### src/rtl/cluster_icache_flush_seq.sv
// Instruction-cache flush sequencer: flushes the L1 first (when requested),
// then all selected L0 fetch ports concurrently, and counts completed sequences.
module cluster_icache_flush_seq #(
  parameter int NR_FETCH_PORTS = 1,
  parameter int CNT_WIDTH      = 16
) (
  input  logic                      clk_i,
  input  logic                      rst_ni,
  input  logic                      req_valid_i,
  output logic                      req_ready_o,
  input  logic [NR_FETCH_PORTS-1:0] req_l0_mask_i,
  input  logic                      req_l1_i,
  output logic                      l1_flush_valid_o,
  input  logic                      l1_flush_ready_i,
  output logic [NR_FETCH_PORTS-1:0] l0_flush_valid_o,
  input  logic [NR_FETCH_PORTS-1:0] l0_flush_ready_i,
  output logic [NR_FETCH_PORTS-1:0] pending_o,
  output logic                      busy_o,
  output logic                      done_o,
  output logic [CNT_WIDTH-1:0]      seq_count_o,
  output logic [1:0]                state_o
);

  // Handshakes: a transfer happens on a rising edge where valid and ready are
  // both high; a valid, once raised, stays high until that edge, and a ready
  // whose valid is low has no effect.

  typedef enum logic [1:0] {
    IDLE     = 2'd0,
    L1_FLUSH = 2'd1,
    L0_FLUSH = 2'd2,
    DONE     = 2'd3
  } state_e;

  state_e                      state_q, state_d;
  logic [NR_FETCH_PORTS-1:0]   pending_q, pending_d;
  logic                        l1_q, l1_d;
  logic [CNT_WIDTH-1:0]        count_q, count_d;

  always_ff @(posedge clk_i or negedge rst_ni) begin
    if (!rst_ni) begin
      state_q   <= IDLE;
      pending_q <= '0;
      l1_q      <= 1'b0;
      count_q   <= '0;
    end else begin
      state_q   <= state_d;
      pending_q <= pending_d;
      l1_q      <= l1_d;
      count_q   <= count_d;
    end
  end

  always_comb begin
    state_d   = state_q;
    pending_d = pending_q;
    l1_d      = l1_q;
    count_d   = count_q;
    case (state_q)
      IDLE: begin
        if (req_valid_i) begin
          pending_d = req_l0_mask_i;
          l1_d      = req_l1_i;
          if (req_l1_i)                 state_d = L1_FLUSH;
          else if (req_l0_mask_i != '0) state_d = L0_FLUSH;
          else                          state_d = DONE;
        end
      end
      L1_FLUSH: begin
        if (l1_flush_ready_i) begin
          l1_d    = 1'b0;
          state_d = (pending_q != '0) ? L0_FLUSH : DONE;
        end
      end
      L0_FLUSH: begin
        // Only ports still pending can complete; stray readies are masked out.
        pending_d = pending_q & ~(pending_q & l0_flush_ready_i);
        if (pending_d == '0) state_d = DONE;
      end
      DONE: begin
        count_d = count_q + CNT_WIDTH'(1);
        state_d = IDLE;
      end
      default: state_d = IDLE;
    endcase
  end

  assign req_ready_o      = (state_q == IDLE);
  assign l1_flush_valid_o = (state_q == L1_FLUSH) && l1_q;
  assign l0_flush_valid_o = (state_q == L0_FLUSH) ? pending_q : '0;
  assign pending_o        = pending_q;
  assign busy_o           = (state_q != IDLE);
  assign done_o           = (state_q == DONE);
  assign seq_count_o      = count_q;
  assign state_o          = state_q;

endmodule

### config.mk
export PLATFORM = asap7
export DESIGN_NAME = cluster_icache_flush_seq
export DESIGN_NICKNAME = d
export VERILOG_FILES = /design/src/rtl/cluster_icache_flush_seq.sv
export SDC_FILE = /design/constraint.sdc
export NUM_CORES = 1
export LEC_CHECK = 0
export BUFFER_PORTS_ARGS = -buffer_cell BUFx2_ASAP7_75t_R
export CAP_MARGIN = 20
export CORE_UTILIZATION = 56
export CORNER = TC
export CTS_CLUSTER_SIZE = 14
export DETAILED_ROUTE_END_ITERATION = 16
export GPL_TIMING_DRIVEN = 0
export PLACE_DENSITY = 0.84
export SYNTH_ARGS = -nofsm -noshare
export SYNTH_HDL_FRONTEND = slang
export SYNTH_SLANG_ARGS = --single-unit
### constraint.sdc
# times in ps, capacitances in fF
create_clock -name clk_i -period 585 [get_ports clk_i]
set_input_delay 29.25 -clock clk_i [delete_from_list [all_inputs] [get_ports clk_i]]
set_output_delay 29.25 -clock clk_i [all_outputs]
set_load 0.5 [all_outputs]
==> results of run 1 <==
metal layers:
layer,vias up,track usage [%]
M7,-,0
M6,0,0
M5,0,3.69
M4,21,3.36
M3,71,11.9
M2,540,13.3
M1,405,-
worst max path at each step:
stage / from / end / slack (ps)
6_report: state_o[0]$_DFFE_PN0P_ / seq_count_o[15]$_DFFE_PN0P_ / 307
5_1_grt: state_o[0]$_DFFE_PN0P_ / seq_count_o[15]$_DFFE_PN0P_ / 300
4_1_cts: state_o[0]$_DFFE_PN0P_ / seq_count_o[15]$_DFFE_PN0P_ / 308
3_5_place_dp: state_o[0]$_DFFE_PN0P_ / seq_count_o[12]$_DFFE_PN0P_ / 310
3_3_place_gp: state_o[0]$_DFFE_PN0P_ / seq_count_o[12]$_DFFE_PN0P_ / 310
2_1_floorplan: state_o[0]$_DFFE_PN0P_ / seq_count_o[12]$_DFFE_PN0P_ / 323
logic make-up after synthesis:
logic type	Yosys count
xor+xnor	12
other cells	1
buf+inv	27
simple gates	27
flops	20
compound gates	17
power by group:
group / internal, mW / switching [mW] / total [mW]
clock network: 0.00537 / 0.0114 / 0.0167
logic: 0.0367 / 0.0308 / 0.0675
registers: 0.0449 / 0.0112 / 0.0562
cell usage in the layout (no fill, tap or decap), types with 2 or more instances in the layout:
| master | instances |
|---|---|
| NOR2x1 | 4 |
| DFFASRHQNx1 | 20 |
| OR5x1 | 2 |
| BUFx2 | 36 |
| TIEHIx1 | 20 |
| OA21x2 | 2 |
| OR4x1 | 4 |
| NAND2x1 | 2 |
| OR3x1 | 5 |
| AO21x1 | 6 |
| XNOR2x2 | 7 |
| XNOR2x1 | 5 |
| OAI21x1 | 6 |
| INVx1 | 25 |
| AND3x1 | 4 |
| AND2x2 | 4 |
flip-flops by register name, summed over array words and instances, names as in the netlist:
signal	count
l1_q	1
seq_count_o	16
state_o	2
pending_o	1
through the flow:
stage	std cells	utilization, %	hold slack, ps
floorplan	123	-	8.09
finish	193	78.3	3.09
global placement	189	77.1	43.9
global route	193	78.3	3.81
detailed placement	189	77.1	44.7
CTS	193	78.3	4.15
layout make-up:
class,instances,area [sq um],share of cell area [%]
plain buffers,2,0.146,0.747
clock buffers,3,0.219,1.12
inverters,25,1.09,5.60
multi-input cells,56,6.30,32.3
flip-flops and latches,20,7.58,38.8
well taps,36,1.05,5.38
tie cells,20,0.875,4.48
repair buffers,31,2.26,11.6
worst register-to-register path: cells and delay by family (launching register included):
| family | cells | stage delay [ps] |
|---|---|---|
| XOR/XNOR | 1 | 14 |
| flip-flops | 1 | 80 |
| AND/OR/NAND/NOR | 3 | 166 |
==> run_results.csv, run 1 <==
group,metric,value,unit
floorplan,die_y,7.20,microns
final_layout,fin_area,19.5,sq um
routing,highest_layer,"M5",
critical_path,critPathMaxStageDelay,80,ps
yosys,synth_adder_area_share,0,%
routing,ant_nets,0,
critical_path,critPathLaunchType,"flop",
critical_path,end_kind,"flop",
critical_path,crit_chain,"OR5x1, OR3x2, OR4x1, XNOR2x1",
final_layout,area_delta_synth_final,28.8,%
yosys,synth_top_cells_by_count,"25 x INVx1, 20 x DFFASRHQNx1, 7 x XNOR2x2",
global_routing,grt_pass1_vias,1040,
critical_path,reg2reg_depth,4,
pwr,leakagePower,13.5,nW
place,place_hpwl,203,microns
global_routing,grt_max_degree,21,
pwr,ir_drop,3.14,mV
clock_network,ctsHtreeMaxLevel,1,
yosys,synth.distinct_cells,21,
critical_path,r2r_slack,307,ps
final_layout,num-nets-final,166,
yosys,synth_area,15.2,sq um
yosys,avgSynthCellArea,0.146,sq um
critical_path,r2r-start,"state_o[0]$_DFFE_PN0P_",
yosys,syn_inst,104,
routing,vias,1037,
yosys,synth-compound-area-share,11.9,%
floorplan,fp.dieW,7.20,microns
yosys,yosys_warnings,1,
sta,fin_crit_sh,47.5,%
clock_network,tritoncts,"built",
clock_network,hold_buffers,1,
yosys,yosysMostFrequentCell,"INVx1",
routing,drt_iter0_drc,19,
routing,routedLengthm2,79,microns
sta,finalHoldViolCount,0,
global_routing,gr-total-overflow,0,
floorplan,start_util,60.8,%
clock_network,cts_root_buf,"BUFx2",
sta,fin_ws,307,ps
hold_path,hold_class,"input port to async pin",
critical_path,cp.arrival,306,ps
critical_path,cpMaxStageDelayCell,"DFFASRHQNx1",
yosys,synth_comb_area_leader,"simple AND/OR/NAND/NOR gates",
floorplan,io_pins,31,
pwr,finalPower,140,uW
sta,tns,0,ps
final_layout,diodes,0,
routing,wl_m4,36,microns
global_routing,grt_use_total,6.48,%
sta,worst_pin_slew,87.0,ps
sta,setup_viol,0,
critical_path,critical-path-top-delay-family,"simple AND/OR/NAND/NOR gates",
clock_network,cts.clk_slew.worst_paths,32,ps
clock_network,cts_setup_buffers,0,
critical_path,critPathKind,"flop to flop",
sta,finClkSkew,3.82,ps
yosys,dominantRegCellSynth,"DFFASRHQNx1",
place,postPlaceCellArea,19.2,sq um
yosys,synth_area_leader_cell,"DFFASRHQNx1",
routing,drc,0,
run_status,status,"finished, final reports clean",
yosys,ys_top_cells_by_area,"DFFASRHQNx1 50%, XNOR2x2 7.4%, INVx1 7.2%",
routing,wl_per_cell,1.30,microns
sta,rsz0062_at_grt,"no",
floorplan,rows,18,
yosys,yosys.area_share.xor_xnor,13.2,%
clock_network,clock_sinks,20,
yosys,seq_area_frac_synth,50.0,%
yosys,synthArstFlopShare,100,%
final_layout,nFillCells,126,
place,place_ws,310,ps
place,gp_congestion,0.483,
job,drv_cap,0,
routing,dr_wl_m3,118,microns
floorplan,die_area,51.9,sq um
pwr,power_density,7190,nW/um^2
critical_path,crit_required,613,ps
sta,slew_violations,0,
global_routing,grt_pass1_wl,426,microns
yosys,yosys.area_share.simple,16.4,%
sta,slew_headroom,72.8,%
place,port_buffers,30,
critical_path,path_depth,4,
critical_path,reg2reg_to,"seq_count_o[15]$_DFFE_PN0P_",
yosys,synth_top_cell_area_share,50.0,%
sta,min_period,278,ps
routing,firstDrtPassIters,2,
clock_network,clock_path_buffers,2,
critical_path,cp.buffers_inverters,0,
floorplan,core_area,24.9,sq um
sta,fmax,3.60,GHz
clock_network,cts_buffers,3,
clock_network,ctsResizeCount,0,
clock_network,clk_latency,46,ps
critical_path,path_max_fanout,7,
yosys,ys_ff_latch,20,
final_layout,drive_gt1_share,33.1,%
routing,avgViaCountPerCell,5.37,
routing,drt-total-wl,250,microns
Note: power is estimated with default switching activity, not from simulation.
==> run 2, diff against run 1 <==
--- a/config.mk
+++ b/config.mk
@@ -7,12 +7,12 @@
 export LEC_CHECK = 0
 export BUFFER_PORTS_ARGS = -buffer_cell BUFx2_ASAP7_75t_R
 export CAP_MARGIN = 20
-export CORE_UTILIZATION = 56
+export CORE_UTILIZATION = 47
 export CORNER = TC
 export CTS_CLUSTER_SIZE = 14
 export DETAILED_ROUTE_END_ITERATION = 16
 export GPL_TIMING_DRIVEN = 0
-export PLACE_DENSITY = 0.84
+export PLACE_DENSITY = 0.76
 export SYNTH_ARGS = -nofsm -noshare
 export SYNTH_HDL_FRONTEND = slang
 export SYNTH_SLANG_ARGS = --single-unit
==> constraint.sdc (replaced) <==
# times in ps, capacitances in fF
create_clock -name clk_i -period 230 [get_ports clk_i]
set_input_delay 11.5 -clock clk_i [delete_from_list [all_inputs] [get_ports clk_i]]
set_output_delay 11.5 -clock clk_i [all_outputs]
set_load 0.5 [all_outputs]
==> run 2 against run 1 <==
  * The flow now finishes with violations (setup timing)
  * Sequential cell count is the same
  * Final cell count grew 12%
  * Total power grew to 3.0 times the previous value
  * Clock power grew to 3.5 times the previous value
  * Sequential power grew 130%
==> run_results.csv, run 2 (synthesis results as in run 1) <==
group,metric,value,unit
sta,slew_headroom,72.8,%
floorplan,rows,20,
routing,wl_per_cell,1.30,microns
sta,tns,-138,ps
routing,drc,0,
clock_network,clock_path_buffers,2,
clock_network,clk_latency,46,ps
sta,min_period,252,ps
run_status,status,"complete, but fails checks",
routing,firstDrtPassIters,2,
global_routing,grt_use_total,6.30,%
critical_path,critPathKind,"flop to flop",
clock_network,cts.clk_slew.worst_paths,33,ps
critical_path,critPathLaunchType,"flop",
routing,dr_wl_m3,138,microns
final_layout,nFillCells,174,
final_layout,drive_gt1_share,41.8,%
critical_path,crit_required,262,ps
final_layout,utilization,71.9,%
final_layout,final_common_cell,"BUFx2",
sta,rsz0062_at_grt,"yes",
critical_path,end_kind,"flop",
place,place_ws,-42.6,ps
place,port_buffers,30,
clock_network,cts_root_buf,"BUFx2",
global_routing,grt_pass1_vias,1111,
sta,slew_violations,0,
final_layout,final_cells,217,
global_routing,grt_max_degree,21,
sta,worst_pin_slew,86.9,ps
routing,drt_iter0_drc,14,
hold_path,hold_class,"input port to flop",
routing,vias,1162,
place,dp.cells,193,
sta,worst_hold_slack,4.65,ps
final_layout,final_cell_mix,"38 x BUFx2, 25 x INVx1, 20 x DFFASRHQNx1, 20 x TIEHIx1, 15 x BUFx3",
floorplan,io_pins,31,
sta,fmax,3.97,GHz
floorplan,start_util,50.0,%
final_layout,diodes,0,
pwr,power_density,19500,nW/um^2
floorplan,die_y,7.68,microns
clock_network,clock_sinks,20,
run_status,violations,"setup timing",
place,gp_congestion,0.487,
routing,ant_nets,0,
sta,setup_viol,10,
final_layout,fin_area,21.8,sq um
critical_path,cp.arrival,283,ps
global_routing,gr-total-overflow,0,
final_layout,num-nets-final,185,
clock_network,ctsHtreeMaxLevel,1,
global_routing,grt_pass1_wl,476,microns
sta,finalHoldViolCount,0,
final_layout,largest_reg_flops,16,
clock_network,tritoncts,"built",
floorplan,fp.dieW,7.68,microns
sta,fin_crit_sh,109,%
sta,finClkSkew,3.97,ps
place,postPlaceCellArea,19.3,sq um
pwr,ir_drop,10.7,mV
routing,wl_m4,24,microns
routing,routedLengthm2,102,microns
final_layout,area_delta_synth_final,43.8,%
routing,drt-total-wl,282,microns
critical_path,path_max_fanout,7,
sta,fin_ws,-21.7,ps
pwr,finalPower,426,uW
floorplan,die_area,59.0,sq um
clock_network,cts_buffers,3,
place,place_hpwl,208,microns
pwr,leakagePower,17.0,nW
floorplan,core_area,30.3,sq um
job,drv_cap,0,
routing,avgViaCountPerCell,5.35,
==> run 2: worst paths after layout <==
kind                                        startpoint                           to  slack (ps)  cells past startpoint
min                                           req_l1_i       state_o[1]$_DFFE_PN0P_           5                      4
min in group asynchronous                       rst_ni   seq_count_o[6]$_DFFE_PN0P_          15                      4
max reg2reg                     state_o[0]$_DFFE_PN0P_  seq_count_o[12]$_DFFE_PN0P_         -22                      4
max                             state_o[0]$_DFFE_PN0P_  seq_count_o[12]$_DFFE_PN0P_         -22                      4
min reg2reg                seq_count_o[15]$_DFFE_PN0P_  seq_count_o[15]$_DFFE_PN0P_          64                      2
max in group asynchronous                       rst_ni  seq_count_o[10]$_DFFE_PN0P_         187                      4
==> run 2: cell type report <==
| class | instances | area [sq um] | area share [%] |
|---|---|---|---|
| flip-flops and latches | 20 | 7.58 | 34.8 |
| multi-input cells | 56 | 6.42 | 29.4 |
| repair buffers | 51 | 4.01 | 18.4 |
| well taps | 40 | 1.17 | 5.35 |
| inverters | 25 | 1.09 | 5.02 |
| tie cells | 20 | 0.875 | 4.01 |
| clock buffers | 4 | 0.394 | 1.81 |
| plain buffers | 1 | 0.262 | 1.20 |
==> run 2: critical path, stage by stage, from the launching register on <==
cell and delay [ps]:
DFFASRHQNx1 68, OR5x1 58, OR3x2 48, OR4x1 46, XNOR2x1 15
==> run 2: report_power, final <==
part / switching, mW / internal (mW)
Sequential: 0.0182 / 0.114
Combinational: 0.102 / 0.133
Clock: 0.0309 / 0.0280
Total: 0.151 / 0.275
==> run 2: what timing repair did <==
item | CTS | global route
hold endpoints to repair | 23 | 0
hold buffers | 5 | 0
setup buffers | 12 | 6
pin swaps | 4 | 3
endpoints found under the setup margin | 14 | 16
gates resized for setup | 8 | 0
==> run 2: routing by layer <==
| layer | global-route usage, % | share of wire [%] |
|---|---|---|
| M2 | 13.3 | 36 |
| M3 | 12.2 | 49 |
| M5 | 3.90 | 6.0 |
| M6 | 0 | 0 |
| M7 | 0 | 0 |
| M4 | 1.77 | 8.5 |
